The PDK used here is ASAP7 with modified .lib files: the timing, capacitance and power values were changed, while the .lef, .gds and wire RC files are unchanged. All results below are for the modified .lib, and differ from what the original PDK gives.

<file path="src/rtl/regfile_wb_arbiter_pkg.sv">
// Shared constants and types for the register-file writeback arbiter.
// Imported by the interface, the round-robin arbiter and the top.
package regfile_wb_arbiter_pkg;

    localparam int unsigned DATA_W   = 32;
    localparam int unsigned ADDR_W   = 5;
    localparam int unsigned NUM_REGS = 2 ** ADDR_W;

    localparam logic [ADDR_W-1:0] REG_ZERO = '0;

    // Identifies which producer channel was granted most recently.
    typedef enum logic {
        CH_A = 1'b0,
        CH_B = 1'b1
    } ch_e;

endpackage

</file>
<file path="src/rtl/regfile_wb_arbiter_if.sv">
// Writeback/issue bundle between the producers, the issue logic and the arbiter.
// The slave modport is the arbiter's view; master is the producers' and issue logic's view.
interface regfile_wb_arbiter_if;
    import regfile_wb_arbiter_pkg::*;

    logic                iwIssueValid;
    logic [ADDR_W-1:0]   iwIssueReg;
    logic                owIssueStall;

    logic                iwAValid;
    logic [ADDR_W-1:0]   iwAReg;
    logic [DATA_W-1:0]   iwAData;
    logic                owAReady;

    logic                iwBValid;
    logic [ADDR_W-1:0]   iwBReg;
    logic [DATA_W-1:0]   iwBData;
    logic                owBReady;

    logic                owWriteEnable;
    logic [ADDR_W-1:0]   owWriteReg;
    logic [DATA_W-1:0]   owWriteData;

    logic [NUM_REGS-1:0] owBusy;
    logic                owSbErr;

    modport slave (
        input  iwIssueValid, iwIssueReg,
        output owIssueStall,
        input  iwAValid, iwAReg, iwAData,
        output owAReady,
        input  iwBValid, iwBReg, iwBData,
        output owBReady,
        output owWriteEnable, owWriteReg, owWriteData,
        output owBusy, owSbErr
    );

    modport master (
        output iwIssueValid, iwIssueReg,
        input  owIssueStall,
        output iwAValid, iwAReg, iwAData,
        input  owAReady,
        output iwBValid, iwBReg, iwBData,
        input  owBReady,
        input  owWriteEnable, owWriteReg, owWriteData,
        input  owBusy, owSbErr
    );

endinterface

</file>
<file path="src/rtl/regfile_wb_arbiter_rr_arbiter_2.sv">
// Two-requester round-robin arbiter with a registered last-grant pointer.
// Grant is combinational and one-hot; bit 0 is channel A, bit 1 is channel B.
module rr_arbiter_2
    import regfile_wb_arbiter_pkg::*;
(
    input  logic       clk_i,
    input  logic       rst_ni,
    input  logic [1:0] req_i,
    output logic [1:0] gnt_o
);

    ch_e last_q, last_d;

    always_comb begin
        gnt_o  = 2'b00;
        last_d = last_q;
        unique case (req_i)
            2'b01:   gnt_o = 2'b01;
            2'b10:   gnt_o = 2'b10;
            2'b11:   gnt_o = (last_q == CH_B) ? 2'b01 : 2'b10;
            default: gnt_o = 2'b00;
        endcase
        if (gnt_o[0]) begin
            last_d = CH_A;
        end else if (gnt_o[1]) begin
            last_d = CH_B;
        end
    end

    // Reset to "B granted last" so A wins the first contested cycle.
    always_ff @(posedge clk_i or negedge rst_ni) begin
        if (!rst_ni) begin
            last_q <= CH_B;
        end else begin
            last_q <= last_d;
        end
    end

endmodule

</file>
<file path="src/rtl/regfile_wb_arbiter.sv">
// Merges ALU (A) and LSU (B) writebacks into the register file's single write port
// and tracks destination registers with outstanding results in a busy scoreboard.
module regfile_wb_arbiter
    import regfile_wb_arbiter_pkg::*;
(
    input  logic                 iwClk,
    input  logic                 iwnRst,
    regfile_wb_arbiter_if.slave  wb
);

    logic [1:0]          gnt;
    logic                acc;
    logic                acc_live;
    logic [ADDR_W-1:0]   acc_reg;
    logic [DATA_W-1:0]   acc_data;
    logic                issue_stall;

    logic                wr_en_q, wr_en_d;
    logic [ADDR_W-1:0]   wr_reg_q, wr_reg_d;
    logic [DATA_W-1:0]   wr_data_q, wr_data_d;
    logic [NUM_REGS-1:0] busy_q, busy_d;
    logic                sb_err_q, sb_err_d;

    rr_arbiter_2 u_rr_arbiter_2 (
        .clk_i  (iwClk),
        .rst_ni (iwnRst),
        .req_i  ({wb.iwBValid, wb.iwAValid}),
        .gnt_o  (gnt)
    );

    always_comb begin
        acc      = |gnt;
        acc_reg  = gnt[1] ? wb.iwBReg  : wb.iwAReg;
        acc_data = gnt[1] ? wb.iwBData : wb.iwAData;
        // Writes to register 0 complete the handshake but are otherwise dropped.
        acc_live = acc && (acc_reg != REG_ZERO);

        // A writeback retiring the same register this cycle frees it for the new issue.
        issue_stall = wb.iwIssueValid && busy_q[wb.iwIssueReg]
                      && !(acc && (acc_reg == wb.iwIssueReg));

        busy_d = busy_q;
        if (acc_live) begin
            busy_d[acc_reg] = 1'b0;
        end
        if (wb.iwIssueValid && !issue_stall && (wb.iwIssueReg != REG_ZERO)) begin
            busy_d[wb.iwIssueReg] = 1'b1;
        end

        sb_err_d = sb_err_q || (acc_live && !busy_q[acc_reg]);

        wr_en_d   = acc_live;
        wr_reg_d  = wr_reg_q;
        wr_data_d = wr_data_q;
        if (acc_live) begin
            wr_reg_d  = acc_reg;
            wr_data_d = acc_data;
        end
    end

    always_ff @(posedge iwClk or negedge iwnRst) begin
        if (!iwnRst) begin
            wr_en_q   <= 1'b0;
            wr_reg_q  <= '0;
            wr_data_q <= '0;
            busy_q    <= '0;
            sb_err_q  <= 1'b0;
        end else begin
            wr_en_q   <= wr_en_d;
            wr_reg_q  <= wr_reg_d;
            wr_data_q <= wr_data_d;
            busy_q    <= busy_d;
            sb_err_q  <= sb_err_d;
        end
    end

    assign wb.owAReady      = gnt[0];
    assign wb.owBReady      = gnt[1];
    assign wb.owIssueStall  = issue_stall;
    assign wb.owWriteEnable = wr_en_q;
    assign wb.owWriteReg    = wr_reg_q;
    assign wb.owWriteData   = wr_data_q;
    assign wb.owBusy        = busy_q;
    assign wb.owSbErr       = sb_err_q;

endmodule

</file>
<file path="src/flat_wrapper.sv">
// flat-port wrapper written by rule: the top's interface ports become plain ports
module regfile_wb_arbiter_flat import regfile_wb_arbiter_pkg::*;
  (iwClk, iwnRst, wb_iwIssueValid, wb_iwIssueReg, wb_owIssueStall, wb_iwAValid, wb_iwAReg, wb_iwAData, wb_owAReady, wb_iwBValid, wb_iwBReg, wb_iwBData, wb_owBReady, wb_owWriteEnable, wb_owWriteReg, wb_owWriteData, wb_owBusy, wb_owSbErr);
  regfile_wb_arbiter_if wb_i ();
  input  logic iwClk;
  input  logic iwnRst;
  input wire logic [$bits(wb_i.iwIssueValid)-1:0] wb_iwIssueValid;
  input wire logic [$bits(wb_i.iwIssueReg)-1:0] wb_iwIssueReg;
  output wire logic [$bits(wb_i.owIssueStall)-1:0] wb_owIssueStall;
  input wire logic [$bits(wb_i.iwAValid)-1:0] wb_iwAValid;
  input wire logic [$bits(wb_i.iwAReg)-1:0] wb_iwAReg;
  input wire logic [$bits(wb_i.iwAData)-1:0] wb_iwAData;
  output wire logic [$bits(wb_i.owAReady)-1:0] wb_owAReady;
  input wire logic [$bits(wb_i.iwBValid)-1:0] wb_iwBValid;
  input wire logic [$bits(wb_i.iwBReg)-1:0] wb_iwBReg;
  input wire logic [$bits(wb_i.iwBData)-1:0] wb_iwBData;
  output wire logic [$bits(wb_i.owBReady)-1:0] wb_owBReady;
  output wire logic [$bits(wb_i.owWriteEnable)-1:0] wb_owWriteEnable;
  output wire logic [$bits(wb_i.owWriteReg)-1:0] wb_owWriteReg;
  output wire logic [$bits(wb_i.owWriteData)-1:0] wb_owWriteData;
  output wire logic [$bits(wb_i.owBusy)-1:0] wb_owBusy;
  output wire logic [$bits(wb_i.owSbErr)-1:0] wb_owSbErr;
  assign wb_i.iwIssueValid = wb_iwIssueValid;
  assign wb_i.iwIssueReg = wb_iwIssueReg;
  assign wb_owIssueStall = wb_i.owIssueStall;
  assign wb_i.iwAValid = wb_iwAValid;
  assign wb_i.iwAReg = wb_iwAReg;
  assign wb_i.iwAData = wb_iwAData;
  assign wb_owAReady = wb_i.owAReady;
  assign wb_i.iwBValid = wb_iwBValid;
  assign wb_i.iwBReg = wb_iwBReg;
  assign wb_i.iwBData = wb_iwBData;
  assign wb_owBReady = wb_i.owBReady;
  assign wb_owWriteEnable = wb_i.owWriteEnable;
  assign wb_owWriteReg = wb_i.owWriteReg;
  assign wb_owWriteData = wb_i.owWriteData;
  assign wb_owBusy = wb_i.owBusy;
  assign wb_owSbErr = wb_i.owSbErr;
  regfile_wb_arbiter u_core (.iwClk(iwClk), .iwnRst(iwnRst), .wb(wb_i));
endmodule
</file>
<file path="config.mk">
export PLATFORM = asap7
export DESIGN_NAME = regfile_wb_arbiter_flat
export DESIGN_NICKNAME = d
export VERILOG_FILES = /design/src/rtl/regfile_wb_arbiter_pkg.sv /design/src/rtl/regfile_wb_arbiter_if.sv /design/src/rtl/regfile_wb_arbiter_rr_arbiter_2.sv /design/src/rtl/regfile_wb_arbiter.sv /design/src/flat_wrapper.sv
export SDC_FILE = /design/constraint.sdc
export NUM_CORES = 1
export LEC_CHECK = 0
export BC_NLDM_LIB_FILES = /design/modified/asap7sc7p5t_AO_RVT_FF_nldm_211120.lib /design/modified/asap7sc7p5t_INVBUF_RVT_FF_nldm_220122.lib /design/modified/asap7sc7p5t_OA_RVT_FF_nldm_211120.lib /design/modified/asap7sc7p5t_SIMPLE_RVT_FF_nldm_211120.lib /design/modified/asap7sc7p5t_SEQ_RVT_FF_nldm_220123.lib
export BUFFER_PORTS_ARGS = -buffer_cell BUFx2_ASAP7_75t_R
export CAP_MARGIN = 40
export CORE_ASPECT_RATIO = 0.75
export CORE_MARGIN = 1
export CORE_UTILIZATION = 58
export CORNER = BC
export CTS_CLUSTER_DIAMETER = 10
export DETAILED_ROUTE_END_ITERATION = 10
export HOLD_SLACK_MARGIN = 2.0
export PLACE_DENSITY_LB_ADDON = 0.2
export RECOVER_POWER = 100
export SYNTH_ARGS = -nofsm -noshare
export SYNTH_HDL_FRONTEND = slang
export SYNTH_SLANG_ARGS = --single-unit
</file>
<file path="constraint.sdc">
# times in ps, capacitances in fF
create_clock -name iwClk -period 738 [get_ports iwClk]
set_input_delay 36.9 -clock iwClk [delete_from_list [all_inputs] [get_ports iwClk]]
set_output_delay 36.9 -clock iwClk [all_outputs]
set_load 0.5 [all_outputs]
</file>
<file path="asap7_excerpts/config.mk">
# Excerpt of asap7/config.mk
# A value set with ?= is a default, which the design's own settings replace.
export DONT_USE_CELLS          = *x1p*_ASAP7* *xp*_ASAP7*
export DONT_USE_CELLS          += SDF* ICG*
export MIN_ROUTING_LAYER       ?= M2
export MIN_CLK_ROUTING_LAYER   ?= M4
export MAX_ROUTING_LAYER       ?= M7
</file>
<file path="asap7_excerpts/tech.lef">
# Excerpt of asap7/lef/asap7_tech_1x_201209.lef
LAYER M2
  TYPE ROUTING ;
  DIRECTION HORIZONTAL ;
  WIDTH 0.018 ;
  PITCH 0.045 0.036 ;
END M2
LAYER M3
  TYPE ROUTING ;
  DIRECTION VERTICAL ;
  PITCH 0.036 ;
  WIDTH 0.018 ;
END M3
LAYER M4
  TYPE ROUTING ;
  DIRECTION HORIZONTAL ;
  PITCH 0.048 ;
  WIDTH 0.024 ;
END M4
LAYER M5
  TYPE ROUTING ;
  DIRECTION VERTICAL ;
  PITCH 0.048 ;
  WIDTH 0.024 ;
END M5
LAYER M6
  TYPE ROUTING ;
  DIRECTION HORIZONTAL ;
  PITCH 0.064 ;
  WIDTH 0.032 ;
END M6
LAYER M7
  TYPE ROUTING ;
  DIRECTION VERTICAL ;
  PITCH 0.064 ;
  WIDTH 0.032 ;
  TYPE ROUTING ;
  DIRECTION VERTICAL ;
END M7
# Excerpt of asap7/lef/asap7sc7p5t_28_R_1x_220121a.lef
SITE asap7sc7p5t
  CLASS CORE ;
  SIZE 0.054 BY 0.270 ;
END asap7sc7p5t
</file>
<file path="asap7_excerpts/setRC.tcl">
# Excerpt of asap7/setRC.tcl
# kohm/um and fF/um, for estimates until the routed wires are extracted.
set_layer_rc -layer M2 -resistance 4.62311E-02 -capacitance 1.84542E-01
set_layer_rc -layer M3 -resistance 3.63251E-02 -capacitance 1.53955E-01
set_layer_rc -layer M4 -resistance 2.03083E-02 -capacitance 1.89434E-01
set_layer_rc -layer M5 -resistance 1.93005E-02 -capacitance 1.71593E-01
set_layer_rc -layer M6 -resistance 1.18619E-02 -capacitance 1.76146E-01
set_layer_rc -layer M7 -resistance 1.25311E-02 -capacitance 1.47030E-01
set_wire_rc -signal -resistance 3.23151E-02 -capacitance 1.73323E-01
set_wire_rc -clock -resistance 5.13971E-02 -capacitance 1.44549E-01
</file>
<file path="asap7_excerpts/modified/cells.lib">
/* modified .lib: these are not the original PDK's values */
/* An excerpt, not the whole library; the values are the modified ones that the flow read. Cells:
   for some kinds of gate, the type with the most instances after synthesis of the first run. It
   also covers part of the worst setup path after synthesis of the first run. Delay tables are given
   for some arcs of that path, cut to the rows and columns near its slews and loads. Where several
   tables fit an arc's edges, the slowest sets its delay; tables that set no delay on this path are
   left out. The other tables are samples, cut to their first index points. Units and nominal
   conditions, the same in each file, are given once. Everything else is left out. */
/* /design/modified/asap7sc7p5t_AO_RVT_FF_nldm_211120.lib (modified) */
library (asap7sc7p5t_AO_RVT_FF_nldm_211120) {
  delay_model : table_lookup;
  capacitive_load_unit (1,ff);
  leakage_power_unit : "1pW";
  time_unit : "1ps";
  voltage_unit : "1V";
  nom_voltage : 0.77;
  lu_table_template (delay_template_7x7_x1) {
    variable_1 : input_net_transition;
    variable_2 : total_output_net_capacitance;
  }
  cell (AO32x1_ASAP7_75t_R) {
    area : 0.11664;
    pin (Y) {
      direction : output;
      function : "(A1 * A2 * A3) + (B1 * B2)";
      timing () {
        related_pin : "A2";
        timing_sense : positive_unate;
        timing_type : combinational;
        when : "(A1 * A3 * !B1 * !B2)";
        cell_rise (delay_template_7x7_x1) {
          index_1 ("10, 20");
          index_2 ("0.72, 1.44");
          values ( \
            "31.2076, 35.6263", \
            "34.6817, 39.1101" \
          );
        }
      }
    }
    pin (A1) {
      direction : input;
      capacitance : 0.572611;
      rise_capacitance : 0.567564;
      fall_capacitance : 0.572611;
    }
    pin (A2) {
      direction : input;
      capacitance : 0.483829;
      rise_capacitance : 0.483829;
      fall_capacitance : 0.48038;
    }
    pin (A3) {
      direction : input;
      capacitance : 0.532971;
      rise_capacitance : 0.532971;
      fall_capacitance : 0.529247;
    }
    pin (B1) {
      direction : input;
      capacitance : 0.500486;
      rise_capacitance : 0.499714;
      fall_capacitance : 0.500486;
    }
    pin (B2) {
      direction : input;
      capacitance : 0.456382;
      rise_capacitance : 0.456382;
      fall_capacitance : 0.451094;
    }
  }
  cell (AOI21x1_ASAP7_75t_R) {
    area : 0.11664;
    leakage_power () {
      value : 102.607;
    }
    pin (Y) {
      direction : output;
      function : "(!A1 * !B) + (!A2 * !B)";
    }
    pin (A1) {
      direction : input;
      capacitance : 1.27698;
      rise_capacitance : 1.25998;
      fall_capacitance : 1.27698;
    }
    pin (A2) {
      direction : input;
      capacitance : 1.12246;
      rise_capacitance : 1.12151;
      fall_capacitance : 1.12246;
    }
    pin (B) {
      direction : input;
      capacitance : 1.27887;
      rise_capacitance : 1.27887;
      fall_capacitance : 1.2763;
    }
  }
}
/* /design/modified/asap7sc7p5t_INVBUF_RVT_FF_nldm_220122.lib (modified) */
library (asap7sc7p5t_INVBUF_RVT_FF_nldm_211120) {
  lu_table_template (delay_template_7x7_x1) {
    variable_1 : input_net_transition;
    variable_2 : total_output_net_capacitance;
  }
  cell (BUFx2_ASAP7_75t_R) {
    area : 0.0729;
    leakage_power () {
      value : 117.421;
    }
    pin (Y) {
      direction : output;
      function : "A";
    }
    pin (A) {
      direction : input;
      capacitance : 0.496256;
      rise_capacitance : 0.496256;
      fall_capacitance : 0.495967;
    }
  }
  cell (BUFx3_ASAP7_75t_R) {
    area : 0.08748;
    pin (Y) {
      direction : output;
      function : "A";
      timing () {
        related_pin : "A";
        timing_sense : positive_unate;
        timing_type : combinational;
        cell_rise (delay_template_7x7_x1) {
          index_1 ("10, 20");
          index_2 ("1.44, 2.88, 5.76, 11.52");
          values ( \
            "15.6221, 17.5853, 21.0206, 27.3361", \
            "18.8323, 20.8191, 24.2693, 30.5336" \
          );
        }
      }
    }
    pin (A) {
      direction : input;
      capacitance : 0.596421;
      rise_capacitance : 0.596295;
      fall_capacitance : 0.596421;
    }
  }
  cell (INVx1_ASAP7_75t_R) {
    area : 0.04374;
    leakage_power () {
      value : 23.1575;
    }
    pin (Y) {
      direction : output;
      function : "!A";
    }
    pin (A) {
      direction : input;
      capacitance : 0.752088;
      rise_capacitance : 0.752046;
      fall_capacitance : 0.752088;
    }
  }
  cell (INVx2_ASAP7_75t_R) {
    area : 0.05832;
    pin (Y) {
      direction : output;
      function : "!A";
      timing () {
        related_pin : "A";
        timing_sense : negative_unate;
        timing_type : combinational;
        cell_fall (delay_template_7x7_x1) {
          index_1 ("40, 80");
          index_2 ("2.88, 5.76");
          values ( \
            "17.0475, 24.8081", \
            "21.5314, 31.8458" \
          );
        }
      }
    }
    pin (A) {
      direction : input;
      capacitance : 1.4525;
      rise_capacitance : 1.45144;
      fall_capacitance : 1.4525;
    }
  }
}
/* /design/modified/asap7sc7p5t_OA_RVT_FF_nldm_211120.lib (modified) */
library (asap7sc7p5t_OA_RVT_FF_nldm_211120) {
  lu_table_template (delay_template_7x7_x1) {
    variable_1 : input_net_transition;
    variable_2 : total_output_net_capacitance;
  }
  power_lut_template (power_template_7x7_x1) {
    variable_1 : input_transition_time;
    variable_2 : total_output_net_capacitance;
  }
  cell (OA211x2_ASAP7_75t_R) {
    area : 0.11664;
    leakage_power () {
      value : 83.5012;
    }
    pin (Y) {
      direction : output;
      function : "(A1 * B * C) + (A2 * B * C)";
      internal_power () {
        related_pin : "C";
        when : "(!A1 * A2 * B)";
        rise_power (power_template_7x7_x1) {
          index_1 ("5, 10");
          index_2 ("1.44, 2.88, 5.76");
          values ( \
            "0.350713, 0.359881, 0.373993", \
            "0.347461, 0.356319, 0.370552" \
          );
        }
      }
    }
    pin (A1) {
      direction : input;
      capacitance : 0.481638;
      rise_capacitance : 0.477609;
      fall_capacitance : 0.481638;
    }
    pin (A2) {
      direction : input;
      capacitance : 0.507673;
      rise_capacitance : 0.50736;
      fall_capacitance : 0.507673;
    }
    pin (B) {
      direction : input;
      capacitance : 0.388945;
      rise_capacitance : 0.388945;
      fall_capacitance : 0.382959;
    }
    pin (C) {
      direction : input;
      capacitance : 0.398062;
      rise_capacitance : 0.398062;
      fall_capacitance : 0.390836;
    }
  }
  cell (OAI21x1_ASAP7_75t_R) {
    area : 0.11664;
    pin (Y) {
      direction : output;
      function : "(!A1 * !A2) + (!B)";
      timing () {
        related_pin : "A2";
        timing_sense : negative_unate;
        timing_type : combinational;
        cell_rise (delay_template_7x7_x1) {
          index_1 ("20, 40, 80");
          index_2 ("5.76, 11.52");
          values ( \
            "29.2666, 46.9605", \
            "34.8407, 52.5847", \
            "43.6793, 64.0361" \
          );
        }
      }
    }
    pin (A1) {
      direction : input;
      capacitance : 1.1029;
      rise_capacitance : 1.1029;
      fall_capacitance : 1.09018;
    }
    pin (A2) {
      direction : input;
      capacitance : 0.960239;
      rise_capacitance : 0.959073;
      fall_capacitance : 0.960239;
    }
    pin (B) {
      direction : input;
      capacitance : 1.22721;
      rise_capacitance : 1.22666;
      fall_capacitance : 1.22721;
    }
  }
}
/* /design/modified/asap7sc7p5t_SIMPLE_RVT_FF_nldm_211120.lib (modified) */
library (asap7sc7p5t_SIMPLE_RVT_FF_nldm_250407) {
  lu_table_template (delay_template_7x7) {
    variable_1 : input_net_transition;
    variable_2 : total_output_net_capacitance;
  }
  power_lut_template (power_template_7x7) {
    variable_1 : input_transition_time;
    variable_2 : total_output_net_capacitance;
  }
  cell (AND3x1_ASAP7_75t_R) {
    area : 0.08748;
    cell_leakage_power : 61.2582;
    leakage_power () {
      value : 61.2582;
    }
    pin (Y) {
      direction : output;
      function : "(A * B * C)";
    }
    pin (A) {
      direction : input;
      capacitance : 0.705588;
      rise_capacitance : 0.704616;
      fall_capacitance : 0.705588;
    }
    pin (B) {
      direction : input;
      capacitance : 0.661443;
      rise_capacitance : 0.661443;
      fall_capacitance : 0.649378;
    }
    pin (C) {
      direction : input;
      capacitance : 0.69705;
      rise_capacitance : 0.69705;
      fall_capacitance : 0.684156;
    }
  }
  cell (AND5x1_ASAP7_75t_R) {
    area : 0.11664;
    pin (Y) {
      direction : output;
      function : "(A * B * C * D * E)";
      timing () {
        related_pin : "D";
        timing_sense : positive_unate;
        timing_type : combinational;
        cell_rise (delay_template_7x7) {
          index_1 ("10, 20, 40");
          index_2 ("5.76, 11.52");
          values ( \
            "65.524, 89.4237", \
            "67.5101, 91.3792", \
            "70.689, 94.6392" \
          );
        }
      }
    }
    pin (A) {
      direction : input;
      capacitance : 0.611043;
      rise_capacitance : 0.609027;
      fall_capacitance : 0.611043;
    }
    pin (B) {
      direction : input;
      capacitance : 0.562722;
      rise_capacitance : 0.562722;
      fall_capacitance : 0.551781;
    }
    pin (C) {
      direction : input;
      capacitance : 0.561196;
      rise_capacitance : 0.561196;
      fall_capacitance : 0.549279;
    }
    pin (D) {
      direction : input;
      capacitance : 0.560848;
      rise_capacitance : 0.560848;
      fall_capacitance : 0.548278;
    }
    pin (E) {
      direction : input;
      capacitance : 0.605237;
      rise_capacitance : 0.605237;
      fall_capacitance : 0.591729;
    }
  }
  cell (NAND2x1_ASAP7_75t_R) {
    area : 0.08748;
    cell_leakage_power : 64.9903;
    leakage_power () {
      value : 64.9903;
    }
    pin (Y) {
      direction : output;
      function : "(!A) + (!B)";
      timing () {
        related_pin : "A";
        timing_sense : negative_unate;
        timing_type : combinational;
        cell_rise (delay_template_7x7) {
          index_1 ("5, 10, 20");
          index_2 ("0.72, 1.44, 2.88");
          values ( \
            "11.012, 13.8552, 19.382", \
            "13.3395, 16.1996, 21.7641", \
            "17.4579, 20.8611, 26.6449" \
          );
        }
      }
      internal_power () {
        related_pin : "B";
        rise_power (power_template_7x7) {
          index_1 ("5, 10, 20");
          index_2 ("0.72, 1.44, 2.88");
          values ( \
            "0.406617, 0.444564, 0.479285", \
            "0.370859, 0.403782, 0.442076", \
            "0.358217, 0.377913, 0.404336" \
          );
        }
      }
    }
    pin (A) {
      direction : input;
      capacitance : 0.906343;
      rise_capacitance : 0.906343;
      fall_capacitance : 0.87806;
    }
    pin (B) {
      direction : input;
      capacitance : 0.907662;
      rise_capacitance : 0.90631;
      fall_capacitance : 0.907662;
    }
  }
  cell (NOR2x1_ASAP7_75t_R) {
    area : 0.08748;
    cell_leakage_power : 60.5522;
    leakage_power () {
      value : 60.5522;
    }
    pin (Y) {
      direction : output;
      function : "(!A * !B)";
      timing () {
        related_pin : "A";
        timing_sense : negative_unate;
        timing_type : combinational;
        cell_rise (delay_template_7x7) {
          index_1 ("5, 10");
          index_2 ("0.72, 1.44, 2.88");
          values ( \
            "8.03138, 10.2675, 14.6409", \
            "9.47399, 11.7814, 16.1768" \
          );
        }
      }
    }
    pin (A) {
      direction : input;
      capacitance : 1.03497;
      rise_capacitance : 1.00011;
      fall_capacitance : 1.03497;
    }
    pin (B) {
      direction : input;
      capacitance : 1.04898;
      rise_capacitance : 1.04898;
      fall_capacitance : 1.04712;
    }
  }
  cell (OR2x2_ASAP7_75t_R) {
    area : 0.08748;
    cell_leakage_power : 167.674;
    leakage_power () {
      value : 167.674;
    }
    pin (Y) {
      direction : output;
      function : "(A) + (B)";
      timing () {
        related_pin : "A";
        timing_sense : positive_unate;
        timing_type : combinational;
        cell_rise (delay_template_7x7) {
          index_1 ("5, 10");
          index_2 ("1.44, 2.88, 5.76");
          values ( \
            "23.5681, 27.4543, 34.3053", \
            "26.1433, 30.0194, 36.8831" \
          );
        }
      }
    }
    pin (A) {
      direction : input;
      capacitance : 0.510966;
      rise_capacitance : 0.499745;
      fall_capacitance : 0.510966;
    }
    pin (B) {
      direction : input;
      capacitance : 0.509117;
      rise_capacitance : 0.509117;
      fall_capacitance : 0.508609;
    }
  }
  cell (TIEHIx1_ASAP7_75t_R) {
    area : 0.04374;
    cell_leakage_power : 1.17619;
    leakage_power () {
      value : 1.17619;
    }
    pin (H) {
      direction : output;
      function : "1";
    }
  }
  cell (XNOR2x2_ASAP7_75t_R) {
    area : 0.16038;
    cell_leakage_power : 191.413;
    leakage_power () {
      value : 191.413;
    }
    pin (Y) {
      direction : output;
      function : "(A * B) + (!A * !B)";
      timing () {
        related_pin : "B";
        timing_sense : non_unate;
        timing_type : combinational;
        cell_rise (delay_template_7x7) {
          index_1 ("5, 10, 20, 40");
          index_2 ("1.44, 2.88");
          values ( \
            "36.9103, 41.0474", \
            "39.5814, 43.7057", \
            "44.3758, 48.4975", \
            "50.9309, 55.0568" \
          );
        }
      }
    }
    pin (A) {
      direction : input;
      capacitance : 1.10388;
      rise_capacitance : 1.09735;
      fall_capacitance : 1.10388;
    }
    pin (B) {
      direction : input;
      capacitance : 1.03463;
      rise_capacitance : 1.03463;
      fall_capacitance : 0.936581;
    }
  }
}
/* /design/modified/asap7sc7p5t_SEQ_RVT_FF_nldm_220123.lib (modified) */
library (asap7sc7p5t_SEQ_RVT_FF_nldm_220123) {
  lu_table_template (delay_template_7x7) {
    variable_1 : input_net_transition;
    variable_2 : total_output_net_capacitance;
  }
  power_lut_template (passive_power_template_7x1) {
    variable_1 : input_transition_time;
  }
  cell (DFFASRHQNx1_ASAP7_75t_R) {
    area : 0.37908;
    leakage_power () {
      value : 150.63;
    }
    pin (QN) {
      direction : output;
      function : "IQN";
      timing () {
        related_pin : "CLK";
        timing_sense : non_unate;
        timing_type : rising_edge;
        cell_fall (delay_template_7x7) {
          index_1 ("5, 10");
          index_2 ("0.72, 1.44");
          values ( \
            "55.1488, 61.0655", \
            "57.4624, 63.3866" \
          );
        }
      }
    }
    pin (CLK) {
      direction : input;
      capacitance : 0.608814;
      rise_capacitance : 0.608814;
      fall_capacitance : 0.608579;
      internal_power () {
        when : "(!D * !RESETN * !SETN * !QN)";
        rise_power (passive_power_template_7x1) {
          index_1 ("5, 10, 20");
          values ( \
            "0.36795, 0.362626, 0.357469" \
          );
        }
      }
    }
    pin (D) {
      direction : input;
      capacitance : 0.754349;
      rise_capacitance : 0.754349;
      fall_capacitance : 0.750818;
    }
    pin (RESETN) {
      direction : input;
      capacitance : 0.97152;
      rise_capacitance : 0.97152;
      fall_capacitance : 0.968367;
    }
    pin (SETN) {
      direction : input;
      capacitance : 1.409;
      rise_capacitance : 1.40615;
      fall_capacitance : 1.409;
    }
    ff (IQN,IQNN) {
      clear : "!SETN";
      clocked_on : "CLK";
      next_state : "!D";
      preset : "!RESETN";
    }
  }
}
</file>
(results with the modified .lib)
Word-level counts from Yosys, hierarchy flattened
Index checks and enable logic that the tools add are counted.
{ "classes": {"eq_ne": 4, "bitwise_logic": 3, "n_mux": 16, "n_lt_le_gt_ge": 4, "n_reduce_logical": 17} }
{ "op_table": {"columns": ["op", "count"], "rows": [
  ["$mux 32", 3],
  ["$and 32x32->32", 1],
  ["$not 32->32", 1],
  ["$or 32x32->32", 1],
  ["$lt 5x6->1 const B", 2],
  ["$bmux 1 s5", 2],
  ["$demux 1 s5", 2],
  ["$ge 5x1->1 const B", 2],
  ["$reduce_bool 5->1", 2],
  ["$logic_and 1x1->1", 9],
  ["$mux 1", 6],
  ["$pmux 2 s3", 1],
  ["$eq 5x5->1", 1],
  ["$mux 5", 1],
  ["$eq 2x2->1 const B", 2],
  ["$logic_not 1->1", 3],
  ["$eq 2x1->1 const B", 1],
  ["$mux 2", 1],
  ["$reduce_bool 2->1", 1],
  ["$reduce_or 2->1", 1],
  ["$logic_or 1x1->1", 1]
]} }
{ "totals": {"elab_cells": 50, "out_inout_bits": 74, "in_bits": 84, "register_bits": 72} }

Logic depth before layout (Yosys ltp)
Gate-level depths: netlist of the first run.
{ "logic_depth": {"word_depth": 12, "depth_mapped": 14, "depth_no_buf": 9} }

By module
A second synthesis of the first run with hierarchy kept.
{ "hier_totals": {"hier_cells": 578, "area_unflattened_um2": 72.827} }
{ "by_module_without_submodules": {"columns": ["module", "area_each_um2", "seq_area_each_um2", "cells_each", "n_inst"], "rows": [
  ["regfile_wb_arbiter", 71.806, 26.536, 570, 1],
  ["rr_arbiter_2", 1.021, 0.379, 8, 1]
]} }

Worst setup path before layout of the first run
No wires, ideal clock.
{ "synth_timing": {"path_type": "register to register", "startpoint": "register u_core.u_rr_arbiter_2.last_q", "endpoint": "register u_core.busy_q[31] (netlist: u_core.wb.owBusy[31])", "arrival_ps": 366.9, "stages_incl_launch_ff": 11, "setup_slack_ps": 347.4, "required_ps": 714.4, "setup_time_ps": 23.6, "path_cell_list": "DFFASRHQNx1 > BUFx2 > OAI21x1 > INVx2 > OA21x2 > BUFx3 > XNOR2x2 > AND5x1 > OA21x2 > BUFx3 > AO32x1"} }
{ "synth_between": {"elab_chain_len": 12, "elab_cells_between_ends": 23, "cone_classes": "order compare: 2; eq/ne: 1; mux: 7; bitwise: 3; reduce/logical: 10"} }
{ "synth_rtl": {"columns": ["element", "line", "text"], "rows": [
  ["from (decl)", "regfile_wb_arbiter_rr_arbiter_2.sv:12", "ch_e last_q, last_d;"],
  ["from (signal assigned)", "regfile_wb_arbiter_rr_arbiter_2.sv:35", "last_q <= last_d;"],
  ["$mux 2 *", "regfile_wb_arbiter_rr_arbiter_2.sv:20", "2'b11: gnt_o = (last_q == CH_B) ? 2'b01 : 2'b10;"],
  ["$pmux 2 s3 *", "regfile_wb_arbiter_rr_arbiter_2.sv:17", "unique case (req_i)"],
  ["$mux 5", "regfile_wb_arbiter.sv:33", "acc_reg = gnt[1] ? wb.iwBReg : wb.iwAReg;"],
  ["$lt 5x6->1 (not written as such) / $ge 5x1->1 (equally long branches)", "regfile_wb_arbiter.sv:44", "busy_d[acc_reg] = 1'b0;"],
  ["$logic_and 1x1->1 (not written as such)", "regfile_wb_arbiter.sv:44", null],
  ["$mux 1 (not written as such)", "regfile_wb_arbiter.sv:44", null],
  ["$demux 1 s5", "regfile_wb_arbiter.sv:44", null],
  ["$not 32->32 (no line)", null, null],
  ["$and 32x32->32 (no line)", null, null],
  ["$mux 32", "regfile_wb_arbiter.sv:43", "if (acc_live) begin"],
  ["$or 32x32->32 (no line)", null, null],
  ["$mux 32 *", "regfile_wb_arbiter.sv:46", "if (wb.iwIssueValid && !issue_stall && (wb.iwIssueReg != REG_ZERO)) begin"],
  ["named net u_core.busy_d[31]", "regfile_wb_arbiter.sv:21", "logic [NUM_REGS-1:0] busy_q, busy_d;"],
  ["to (signal assigned)", "regfile_wb_arbiter.sv:72", "busy_q <= busy_d;"],
  ["to (decl)", "regfile_wb_arbiter.sv:21", null]
]} }
Mark *: on every way through the listed nets, which the timed path passes. The rest lies on a longest branch.
A chain may end at the register's enable or synchronous reset.

Worst setup path in the final report of the first run
{ "layout_timing": {"startpoint": "register u_core.u_rr_arbiter_2.last_q", "endpoint": "register u_core.sb_err_q (netlist: u_core.wb.owSbErr)"} }
{ "layout_between": {"elab_chain_len": 8, "elab_cells_between_ends": 11, "cone_classes": "mux: 5; reduce/logical: 6"} }
{ "layout_rtl": {"columns": ["element", "line", "text"], "rows": [
  ["$mux 2 *", "regfile_wb_arbiter_rr_arbiter_2.sv:20", null],
  ["$pmux 2 s3 *", "regfile_wb_arbiter_rr_arbiter_2.sv:17", null],
  ["$mux 5", "regfile_wb_arbiter.sv:33", null],
  ["$bmux 1 s5", "regfile_wb_arbiter.sv:50", "sb_err_d = sb_err_q || (acc_live && !busy_q[acc_reg]);"],
  ["$mux 1 (not written as such)", "regfile_wb_arbiter.sv:50", null],
  ["$logic_not 1->1", "regfile_wb_arbiter.sv:50", null],
  ["$logic_and 1x1->1 *", "regfile_wb_arbiter.sv:50", null],
  ["$logic_or 1x1->1 *", "regfile_wb_arbiter.sv:50", null],
  ["named net u_core.sb_err_d", "regfile_wb_arbiter.sv:22", "logic sb_err_q, sb_err_d;"],
  ["to (signal assigned)", "regfile_wb_arbiter.sv:73", "sb_err_q <= sb_err_d;"],
  ["to (decl)", "regfile_wb_arbiter.sv:22", null]
]} }
Mark *: on every way through the listed nets, which the timed path passes. The rest lies on a longest branch. The select of a mux whose other input is x is not followed.

The excerpt's cells in the synthesized netlist of the first run
{ "synth_cells_by_type": {"columns": ["lib_cell", "count", "area_um2"], "rows": [
  ["INVx1", 107, 4.680],
  ["NAND2x1", 74, 6.474],
  ["DFFASRHQNx1", 71, 26.915],
  ["OA211x2", 65, 7.582],
  ["AOI21x1", 36, 4.199],
  ["AO32x1", 32, 3.732],
  ["BUFx2", 30, 2.187],
  ["AND3x1", 17, 1.487],
  ["OR2x2", 10, 0.875],
  ["OAI21x1", 7, 0.816],
  ["XNOR2x2", 6, 0.962],
  ["BUFx3", 6, 0.525],
  ["NOR2x1", 5, 0.437],
  ["INVx2", 2, 0.117],
  ["AND5x1", 1, 0.117],
  ["TIEHIx1", 1, 0.044],
  ["other types (19)", 67, 8.529],
  ["all cells", 537, 69.678]
]} }

Worst setup path after synthesis of the first run, arc by arc
No wires, ideal clock.
{ "synth_path_start": {"path_type": "register to register", "launch_clock_arrival_ps": 0.0} }
{ "synth_arcs": {"columns": ["lib_cell", "arc", "edges", "input_slew_ps", "load_cap_fF", "cell_delay_ps", "out_arrival_ps"], "rows": [
  ["DFFASRHQNx1", "CLK to QN", "rise to fall", 0.0, 0.50, 51.0, 51.0],
  ["BUFx2", "A to Y", "fall to fall", 19.5, 5.82, 28.7, 79.6],
  ["OAI21x1", "A2 to Y", "fall to rise", 20.9, 8.83, 39.0, 118.6],
  ["INVx2", "A to Y", "rise to fall", 68.5, 5.02, 27.4, 146.0],
  ["OA21x2", "A2 to Y", "fall to fall", 35.2, 0.60, 28.3, 174.3],
  ["BUFx3", "A to Y", "fall to fall", 8.3, 6.27, 21.4, 195.7],
  ["XNOR2x2", "B to Y", "fall to rise", 16.2, 0.56, 40.0, 235.7],
  ["AND5x1", "D to Y", "rise to rise", 12.0, 1.54, 48.4, 284.1],
  ["OA21x2", "A1 to Y", "rise to rise", 25.5, 2.32, 27.6, 311.7],
  ["BUFx3", "A to Y", "rise to rise", 14.0, 5.18, 21.6, 333.3],
  ["AO32x1", "A2 to Y", "rise to rise", 16.2, 0.75, 33.6, 366.9]
]} }
{ "synth_capture": {"arrival_ps": 366.9, "required_ps": 714.4, "setup_slack_ps": 347.4} }

(results with the modified .lib)
==> impl_metrics.env, run 1 <==
export IMPL_status="finished, final reports clean"
export IMPL_design_die_area_um2=168
export IMPL_required_ps=778
export IMPL_cts_root_buffer="BUFx4"
export IMPL_drc=0
export IMPL_clockBufferDepth=2
export IMPL_synthArstFlopShare=1.00
export IMPL_multi_input_area_um2=34.7
export IMPL_grt_pass1_vias=5539
export IMPL_cts_resized=0
export IMPL_wl_m4_um=291
export IMPL_slew_violations=0
export IMPL_pwr_density_cell_nw_per_um2=7770
export IMPL_gp_congestion=0.629
export IMPL_first_pass_iters=4
export IMPL_start_util=0.603
export IMPL_hold_violations=0
export IMPL_cts_clk_slew_worst_paths_ps=26
export IMPL_hpwl_mm=1.32
export IMPL_utilization=0.752
export IMPL_diodes=0
export IMPL_routed_wl_mm=1.76
export IMPL_cts_max_level=3
export IMPL_cp_slowest_cell="INVx2"
export IMPL_cp_max_fo=38
export IMPL_cp_slowest_stage_delay_ps=104
export IMPL_gr_total_overflow=0
export IMPL_syn_area_um2=69.7
export IMPL_path_common_cell="OAI21x1"
export IMPL_cp_end_kind="register"
export IMPL_ir_drop_v=0.00251
export IMPL_ys_warn_count=1
export IMPL_critical_path_class="reg -> reg"
export IMPL_post_cts_setup_buffers=0
export IMPL_cp_arrival_ps=652
export IMPL_wl_m2_um=573
export IMPL_ff_latch_area_um2=26.9
export IMPL_fin_crit_ps=612
export IMPL_leakage_nw=43.7
export IMPL_track_usage=0.127
export IMPL_drt_iter0_drc=159
export IMPL_critPathLaunchType="register"
export IMPL_clock_latency_ps=59
export IMPL_synth_top_cell_area_share=0.386
export IMPL_rsz0062_at_grt="no"
export IMPL_max_slew_margin=0.397
export IMPL_synth_top_area_cell="DFFASRHQNx1"
export IMPL_wl_m3_um=796
export IMPL_dr_total_vias=6033
export IMPL_ys_flop_type="DFFASRHQNx1"
export IMPL_core_area_um2=116
export IMPL_netlist_cell_type_count=35
export IMPL_area_growth_synth_to_final_pct=24.7
export IMPL_die_h_um=11.5
export IMPL_worst_slew_pin_slew_ps=193
export IMPL_cts_tree="built"
export IMPL_synthTopCellsByCount="INVx1 (107), NAND2x1 (74), DFFASRHQNx1 (71), OA211x2 (65), AOI21x1 (36)"
export IMPL_ant_nets=0
export IMPL_rows=34
export IMPL_fin_skew_ps=4.29
export IMPL_nNetsFinal=831
export IMPL_grt_max_degree=65
export IMPL_port_buffers=156
export IMPL_drive_above_1_share=0.395
export IMPL_ioPinCount=158
export IMPL_ys_top_cells_by_area="DFFASRHQNx1 (39%), OA211x2 (11%), NAND2x1 (9.3%), INVx1 (6.7%), AOI21x1 (6.0%)"
export IMPL_fillerInstances=604
export IMPL_vias_per_cell=7.36
export IMPL_maxCapViolCount=0
export IMPL_synth_cells=537
export IMPL_crit_chain="OAI21x1 -> INVx1 -> OA21x2 -> NAND2x1 -> OAI21x1 -> BUFx2 -> INVx2 -> AND4x1 -> AO31x2"
export IMPL_fmax_mhz=1630
export IMPL_grt_pass1_wl_mm=2.73
export IMPL_die_w_um=14.7
export IMPL_routedWlPerCell_um=2.15
export IMPL_cts_made_buffers=9
export IMPL_fin_crit_sh=0.829
export IMPL_worst_hold_path_type="in -> reg"
export IMPL_ys_seq_elements=71
export IMPL_postCtsHoldBufs=7
export IMPL_clkSinkCount=71
export IMPL_setup_viol=0
export IMPL_tns_ps=0
export IMPL_synth_seq_area_share=0.386
export IMPL_avgSynthCellArea_um2=0.130
export IMPL_yosysMostFrequentCell="INVx1"
## flip-flops by register name, indices dropped and copies added (netlist names)
signal,count
u_core.wb.owWriteEnable,1
u_core.u_rr_arbiter_2.last_q,1
u_core.wb.owBusy,31
u_core.wb.owSbErr,1
u_core.wb.owWriteReg,5
u_core.wb.owWriteData,32
## cells in the final DEF, fill, tap and decap left out, drive strengths merged, types with 13 or more instances in the layout
cell	synthesis	final
OA21	13	13
INV	110	113
OA211	65	65
DFFASRHQN	71	71
AO32	32	32
AND3	17	17
NAND2	74	74
TIEHI	1	71
BUF	39	181
AOI21	36	36
## through the flow
stage	hold WS [ps]	std cells	area [um2]	power (mW)	worst slack, ps
floorplan	-2.05	607	72.7	0.391	347
global placement	47.2	795	83.2	0.463	191
detailed placement	47.4	796	83.4	0.467	179
CTS	7.73	819	86.9	0.674	178
global route	6.37	820	86.9	0.692	108
finish	7.71	820	86.9	0.675	126
## final cells by class
| class | count | area share |
|---|---|---|
| inverters | 110 | 0.0559 |
| repair buffers | 168 | 0.142 |
| well taps | 68 | 0.0228 |
| multi-input cells | 315 | 0.399 |
| flip-flops and latches | 71 | 0.310 |
| clock inverters | 3 | 0.00336 |
| tie cells | 72 | 0.0362 |
| clock buffers | 13 | 0.0307 |
## critical path, delay by kind of cell (launching register included)
| family | cells | cell delay, ps |
|---|---|---|
| buf+inv | 3 | 255 |
| flops | 1 | 95 |
| simple gates | 2 | 80 |
| compound gates | 4 | 148 |
## path summary, 6_finish.rpt
| check | start | to | slack, ps | depth (start not counted) |
|---|---|---|---|---|
| worst max-delay path | u_core.u_rr_arbiter_2.last_q | u_core.wb.owSbErr | 126 | 9 |
| max in group asynchronous | iwnRst | u_core.wb.owBusy[16] | 598 | 6 |
| worst max register to register | u_core.u_rr_arbiter_2.last_q | u_core.wb.owSbErr | 126 | 9 |
| min in group asynchronous | iwnRst | u_core.u_rr_arbiter_2.last_q | 16 | 5 |
| worst min-delay path | wb_iwBData[1] | u_core.wb.owWriteData[1] | 8 | 4 |
| worst min register to register | u_core.wb.owWriteData[29] | u_core.wb.owWriteData[29] | 66 | 1 |
## power breakdown
group	switching, mW	internal [mW]	leakage, nW
Sequential	0.0282	0.185	6.52
Clock	0.0662	0.143	3.55
Combinational	0.0976	0.155	33.6
Total	0.192	0.483	43.7
## cell families after synthesis
| family | synth area share |
|---|---|
| xor gates and xnor gates | 0.0138 |
| and+or+nand+nor | 0.161 |
| other | 0.00126 |
| buffers and inverters | 0.115 |
| AOI/OAI and AO/OA | 0.323 |
| DFF | 0.386 |
## metal layers
| layer | vias up | track usage | share of wire |
|---|---|---|---|
| M7 | - | 0 | 0 |
| M6 | 0 | 0 | 0 |
| M5 | 0 | 0.0510 | 0.056 |
| M4 | 104 | 0.0474 | 0.17 |
| M3 | 573 | 0.230 | 0.45 |
| M2 | 3172 | 0.300 | 0.33 |
| M1 | 2184 | - | - |
Power figures use the tool's default switching activity.
==> run 2, diff against run 1 <==
--- a/config.mk
+++ b/config.mk
@@ -5,12 +5,13 @@
 export SDC_FILE = /design/constraint.sdc
 export NUM_CORES = 1
 export LEC_CHECK = 0
+export ABC_AREA = 1
 export BC_NLDM_LIB_FILES = /design/modified/asap7sc7p5t_AO_RVT_FF_nldm_211120.lib /design/modified/asap7sc7p5t_INVBUF_RVT_FF_nldm_220122.lib /design/modified/asap7sc7p5t_OA_RVT_FF_nldm_211120.lib /design/modified/asap7sc7p5t_SIMPLE_RVT_FF_nldm_211120.lib /design/modified/asap7sc7p5t_SEQ_RVT_FF_nldm_220123.lib
 export BUFFER_PORTS_ARGS = -buffer_cell BUFx2_ASAP7_75t_R
 export CAP_MARGIN = 40
 export CORE_ASPECT_RATIO = 0.75
 export CORE_MARGIN = 1
-export CORE_UTILIZATION = 58
+export CORE_UTILIZATION = 49
 export CORNER = BC
 export CTS_CLUSTER_DIAMETER = 10
 export DETAILED_ROUTE_END_ITERATION = 10
==> constraint.sdc (replaced) <==
# times in ps, capacitances in fF
create_clock -name iwClk -period 535 [get_ports iwClk]
set_input_delay 26.75 -clock iwClk [delete_from_list [all_inputs] [get_ports iwClk]]
set_output_delay 26.75 -clock iwClk [all_outputs]
set_load 0.5 [all_outputs]
(results with the modified .lib)
==> run 2 against run 1 <==
  * Area after synthesis rose by 8.2%
  * Final area rose by 6.5%
  * Via count rose by 2.8%
  * Sequential share of layout area fell by 1.9 points
  * Clock skew barely moved
  * Worst hold slack got worse by 2.9 ps
  * Clock power fell by 16%
==> impl_metrics.env, run 2 <==
export IMPL_status="finished, final reports clean"
export IMPL_gr_usage_m2=0.238
export IMPL_tns_ps=0
export IMPL_port_buffers=156
export IMPL_fillerInstances=890
export IMPL_clkSinkCount=71
export IMPL_pwr_density_cell_nw_per_um2=10800
export IMPL_gp_congestion=0.609
export IMPL_cts_clk_slew_worst_paths_ps=23
export IMPL_rows=39
export IMPL_worst_slew_pin_slew_ps=184
export IMPL_fin_skew_ps=4.33
export IMPL_clockBufferDepth=2
export IMPL_setup_viol=0
export IMPL_critical_path_class="reg -> reg"
export IMPL_avgSynthCellArea_um2=0.115
export IMPL_synth_top_cell_area_share=0.357
export IMPL_syn_area_um2=75.4
export IMPL_synth_seq_area_share=0.357
export IMPL_cts_made_buffers=9
export IMPL_core_area_um2=150
export IMPL_grt_pass1_vias=5752
export IMPL_slew_violations=0
export IMPL_synth_top_area_cell="DFFASRHQNx1"
export IMPL_drc=0
export IMPL_final_common_cell="BUFx2"
export IMPL_max_slew_margin=0.424
export IMPL_ys_top_cells_by_area="DFFASRHQNx1 (36%), NOR2x1 (15%), AO21x1 (12%), OAI21x1 (9.7%), INVx1 (6.9%)"
export IMPL_pre_cts_ws_ps=101
export IMPL_maxCapViolCount=0
export IMPL_startpoint="u_core.u_rr_arbiter_2.last_q"
export IMPL_start_util=0.502
export IMPL_gr_usage_m4=0.0460
export IMPL_cts_tree="built"
export IMPL_ant_nets=0
export IMPL_routed_wl_mm=1.81
export IMPL_netlist_cell_type_count=25
export IMPL_fin_crit_ps=486
export IMPL_critPathLaunchType="register"
export IMPL_design_die_area_um2=208
export IMPL_multi_input_area_um2=40.6
export IMPL_grt_busiest_layer="M2"
export IMPL_grt_max_degree=66
export IMPL_worst_hold_path_type="in -> async"
export IMPL_cp_arrival_ps=539
export IMPL_grtUsagem3=0.197
export IMPL_ff_latch_area_um2=26.9
export IMPL_postCtsHoldBufs=5
export IMPL_mostFrequentLayoutCells="BUFx2 (165), NOR2x1 (130), INVx1 (120)"
export IMPL_required_ps=588
export IMPL_hpwl_mm=1.42
export IMPL_cp_end_kind="register"
export IMPL_worst_slack_ps=48.9
export IMPL_fmax_mhz=2060
export IMPL_dr_total_vias=6202
export IMPL_placed_area_um2=90.6
export IMPL_synthArstFlopShare=1.00
export IMPL_first_pass_iters=3
export IMPL_leakage_nw=46.6
export IMPL_cp_max_fo=65
export IMPL_fin_crit_sh=0.909
export IMPL_synthTopCellsByCount="NOR2x1 (130), INVx1 (119), AO21x1 (100), DFFASRHQNx1 (71), OAI21x1 (63)"
export IMPL_routedWlPerCell_um=1.89
export IMPL_cts_max_level=3
export IMPL_gr_total_overflow=0
export IMPL_r2r_start="u_core.u_rr_arbiter_2.last_q"
export IMPL_drt_iter0_drc=104
export IMPL_rsz0062_at_grt="no"
export IMPL_ys_warn_count=1
export IMPL_diodes=0
export IMPL_yosysMostFrequentCell="NOR2x1"
export IMPL_utilization=0.616
export IMPL_nNetsFinal=960
export IMPL_ioPinCount=158
export IMPL_stdcell_area_um2=92.5
export IMPL_hold_violations=0
export IMPL_cts_resized=0
export IMPL_largest_reg_flops=32
export IMPL_post_cts_setup_buffers=0
export IMPL_clock_latency_ps=59
export IMPL_ys_seq_elements=71
export IMPL_die_h_um=12.7
export IMPL_drive_above_1_share=0.286
export IMPL_vias_per_cell=6.47
export IMPL_synth_cells=653
export IMPL_area_growth_synth_to_final_pct=22.7
export IMPL_track_usage=0.105
export IMPL_grt_pass1_wl_mm=2.79
export IMPL_reg2reg_depth=9
export IMPL_die_w_um=16.3
export IMPL_cts_root_buffer="BUFx4"
export IMPL_ys_flop_type="DFFASRHQNx1"
export IMPL_ir_drop_v=0.00307
==> run 2: changes by cell type after synthesis, moves of 9 or more <==
cell and delta:
AND2x2 +28, AO21x1 +92, AO32x1 -32, AOI21x1 -36
BUFx2 -9, INVx1 +12, NAND2x1 -21, NOR2x1 +125
OA211x2 -65, OA21x2 +13, OAI21x1 +56, OR2x2 -10
==> run 2: kinds of logic (layout without fill, tap and decap cells) <==
| family | count (synthesis) | after routing | share of synthesized area |
|---|---|---|---|
| AND/OR/NAND/NOR | 237 | 237 | 0.283 |
| AO/OA/AOI/OAI | 193 | 193 | 0.256 |
| other | 2 | 72 | 0.00116 |
| flip-flops | 71 | 71 | 0.357 |
| buffers and inverters | 150 | 308 | 0.103 |
==> run 2: final cells by class <==
class	count	area share
repair buffers	170	0.135
multi-input cells	430	0.438
well taps	78	0.0246
flip-flops and latches	71	0.291
clock buffers	10	0.0124
inverters	122	0.0581
tie cells	72	0.0340
clock inverters	6	0.00615
==> run 2: final timing paths <==
kind | end | slack, ps
max in group asynchronous | u_core.wb.owWriteReg[0] | 405
worst min register to register | u_core.wb.owSbErr | 58
worst max register to register | u_core.wb.owWriteData[20] | 49
worst max-delay path | u_core.wb.owWriteData[20] | 49
min in group iwClk | u_core.u_rr_arbiter_2.last_q | 8
worst min-delay path | u_core.wb.owBusy[2] | 5
==> run 2: stage by stage <==
stage / hold slack (ps) / std cells / power [mW]
3_3_place_gp: 47.5 / 938 / 0.820
4_1_cts: 5.86 / 959 / 0.998
5_1_grt: 4.76 / 959 / 1.03
6_report: 4.82 / 959 / 0.995
2_1_floorplan: -12.2 / 723 / 0.689
3_5_place_dp: 47.6 / 938 / 0.826
==> run 2: per-layer routing <==
layer	wire, um	up-vias
M7	0	-
M6	0	0
M5	100	0
M4	244	113
M3	812	481
M2	657	3212
M1	-	2396
==> run 2: critical path: stages (launching register included) <==
cell and delay, ps:
DFFASRHQNx1 79, OAI21x1 66, NAND2x1 22, OAI21x1 12, BUFx3 39, NAND2x1 35
OAI21x1 51, INVx1 29, BUFx6f 36, AO21x2 69
==> run 2: report_power, final <==
part	internal, mW	switching [mW]	total, mW	leakage (nW)
clock	0.0836	0.0915	0.175	1.55
combinational	0.283	0.175	0.458	38.5
sequential	0.283	0.0787	0.362	6.60
total	0.650	0.345	0.995	46.6
==> run 3, diff against run 2 <==
--- a/config.mk
+++ b/config.mk
@@ -11,7 +11,7 @@
 export CAP_MARGIN = 40
 export CORE_ASPECT_RATIO = 0.75
 export CORE_MARGIN = 1
-export CORE_UTILIZATION = 49
+export CORE_UTILIZATION = 55
 export CORNER = BC
 export CTS_CLUSTER_DIAMETER = 10
 export DETAILED_ROUTE_END_ITERATION = 10
==> constraint.sdc (replaced) <==
# times in ps, capacitances in fF
create_clock -name iwClk -period 530 [get_ports iwClk]
set_input_delay 26.5 -clock iwClk [delete_from_list [all_inputs] [get_ports iwClk]]
set_output_delay 26.5 -clock iwClk [all_outputs]
set_load 0.5 [all_outputs]
(results with the modified .lib)
==> run 3 against run 2 <==
  * Critical path depth did not move
  * Combinational power rose by 1%
  * First-iteration DRC count up 13%
  * Total power up 0.97%
  * Largest power group unchanged
  * Clock power barely moved
  * Register-to-register slack worse by 9 ps
  * Final area is 0.14% higher
  * Sequential power barely moved
==> impl_metrics.env, run 3 (synthesis results as in run 2) <==
export IMPL_status="finished, final reports clean"
export IMPL_design_die_area_um2=188
export IMPL_cts_resized=0
export IMPL_gp_congestion=0.620
export IMPL_r2r_start="u_core.u_rr_arbiter_2.last_q"
export IMPL_gr_total_overflow=0
export IMPL_ir_drop_v=0.00309
export IMPL_core_area_um2=134
export IMPL_ioPinCount=158
export IMPL_fin_skew_ps=4.30
export IMPL_fin_crit_sh=0.925
export IMPL_min_path_cells=5
export IMPL_drive_above_1_share=0.290
export IMPL_port_buffers=156
export IMPL_cts_clk_slew_worst_paths_ps=24
export IMPL_rsz0062_at_grt="no"
export IMPL_stdcell_area_um2=92.7
export IMPL_stdcell_count=958
export IMPL_cp_arrival_ps=529
export IMPL_p_total_mw=1.00
export IMPL_worst_slew_pin_slew_ps=186
export IMPL_maxCapViolCount=0
export IMPL_routedWlPerCell_um=1.89
export IMPL_critPathLaunchType="register"
export IMPL_cts_root_buffer="BUFx4"
export IMPL_ff_latch_area_um2=26.9
export IMPL_start_util=0.561
export IMPL_multi_input_area_um2=40.6
export IMPL_cp_end_kind="register"
export IMPL_pre_cts_ws_ps=71.3
export IMPL_rr_endpoint="u_core.wb.owWriteData[14]"
export IMPL_vias_per_cell=6.46
export IMPL_worst_hold_path_type="in -> reg"
export IMPL_clock_latency_ps=59
export IMPL_cts_max_level=3
export IMPL_die_w_um=15.5
export IMPL_hpwl_mm=1.44
export IMPL_final_common_cell="BUFx2"
export IMPL_routed_wl_mm=1.81
export IMPL_grt_max_degree=39
export IMPL_reg2reg_slack_ps=40
export IMPL_placed_cells_incl_taps=936
export IMPL_diodes=0
export IMPL_largest_reg_flops=32
export IMPL_slew_violations=0
export IMPL_clockBufferDepth=2
export IMPL_worst_slack_ps=39.6
export IMPL_hold_start="wb_iwIssueValid"
export IMPL_mostFrequentLayoutCells="BUFx2 (166), NOR2x1 (130), INVx1 (119)"
export IMPL_reg2reg_depth=9
export IMPL_fillerInstances=779
export IMPL_nNetsFinal=963
export IMPL_track_usage=0.119
export IMPL_tns_ps=0
export IMPL_clkSinkCount=71
export IMPL_dr_total_vias=6192
export IMPL_drt_iter0_drc=118
export IMPL_cts_tree="built"
export IMPL_placed_area_um2=90.7
export IMPL_grt_pass1_vias=5945
export IMPL_holdPathEnd="u_core.wb.owBusy[4]"
export IMPL_area_growth_synth_to_final_pct=22.9
export IMPL_drc=0
export IMPL_fin_crit_ps=490
export IMPL_max_slew_margin=0.418
export IMPL_die_h_um=12.1
export IMPL_first_pass_iters=4
export IMPL_utilization=0.690
export IMPL_cts_made_buffers=9
export IMPL_setup_viol=0
export IMPL_critical_path_class="reg -> reg"
export IMPL_hold_violations=0
export IMPL_leakage_nw=46.9
export IMPL_grt_pass1_wl_mm=2.89
export IMPL_pwr_density_cell_nw_per_um2=10800
export IMPL_post_cts_setup_buffers=0
export IMPL_fmax_mhz=2040
export IMPL_required_ps=569
export IMPL_ant_nets=0
export IMPL_rows=37
export IMPL_cp_max_fo=33
export IMPL_hold_slack_ps=6.29
==> run 3: cell types whose count changed in the layout (fill, tap and decap cells not counted) <==
cell   before  now
INVx2       1    2
BUFx3       4    6
BUFx2     165  166
INVx4       0    3
INVx1     120  119
INVx5       3    1
INVx3       3    2
==> run 3: what timing repair did <==
action,in CTS,in global routing
endpoints found under the setup margin,0,0
hold endpoints to repair,33,0
hold buffers,6,0
==> run 3: routing by layer <==
metal | global-route usage | routed length (um) | part of all wire | up-vias
M5 | 0.0385 | 104 | 0.057 | 2
M3 | 0.220 | 792 | 0.44 | 463
M4 | 0.0472 | 240 | 0.13 | 116
M1 | - | - | - | 2402
M2 | 0.280 | 673 | 0.37 | 3209
M6 | 0 | 0 | 0 | 0
M7 | 0 | 0 | 0 | -
==> run 3: layout make-up <==
cell class | instances | share of cell area
flip-flops and latches | 71 | 0.290
clock inverters | 6 | 0.00598
repair buffers | 173 | 0.138
well taps | 74 | 0.0233
multi-input cells | 430 | 0.438
clock buffers | 10 | 0.0124
tie cells | 72 | 0.0340
inverters | 122 | 0.0582
==> run 3: power by group <==
group	internal, mW	switching (mW)	total, mW
combinational	0.286	0.178	0.463
sequential	0.286	0.0793	0.365
clock	0.0836	0.0924	0.176
total	0.655	0.349	1.00
==> run 3: how the worst max path moves through the flow <==
stage,from,to,slack [ps],cells past startpoint
2_1_floorplan,u_core.u_rr_arbiter_2.last_q,u_core.wb.owWriteData[20],159,12
3_3_place_gp,u_core.u_rr_arbiter_2.last_q,u_core.wb.owWriteData[20],83,9
3_5_place_dp,u_core.u_rr_arbiter_2.last_q,u_core.wb.owWriteData[21],71,9
4_1_cts,u_core.u_rr_arbiter_2.last_q,u_core.wb.owWriteData[21],67,9
5_1_grt,u_core.u_rr_arbiter_2.last_q,u_core.wb.owWriteData[14],25,9
6_report,u_core.u_rr_arbiter_2.last_q,u_core.wb.owWriteData[14],40,9
==> run 3: worst max-delay path: stages (launching register included) <==
cell	delay [ps]
DFFASRHQNx1	80
OAI21x1	67
NOR2x1	30
NOR2x1	38
NAND2x1	42
OAI21x1	53
INVx2	59
BUFx6f	42
NOR2x1	16
AO21x1	25
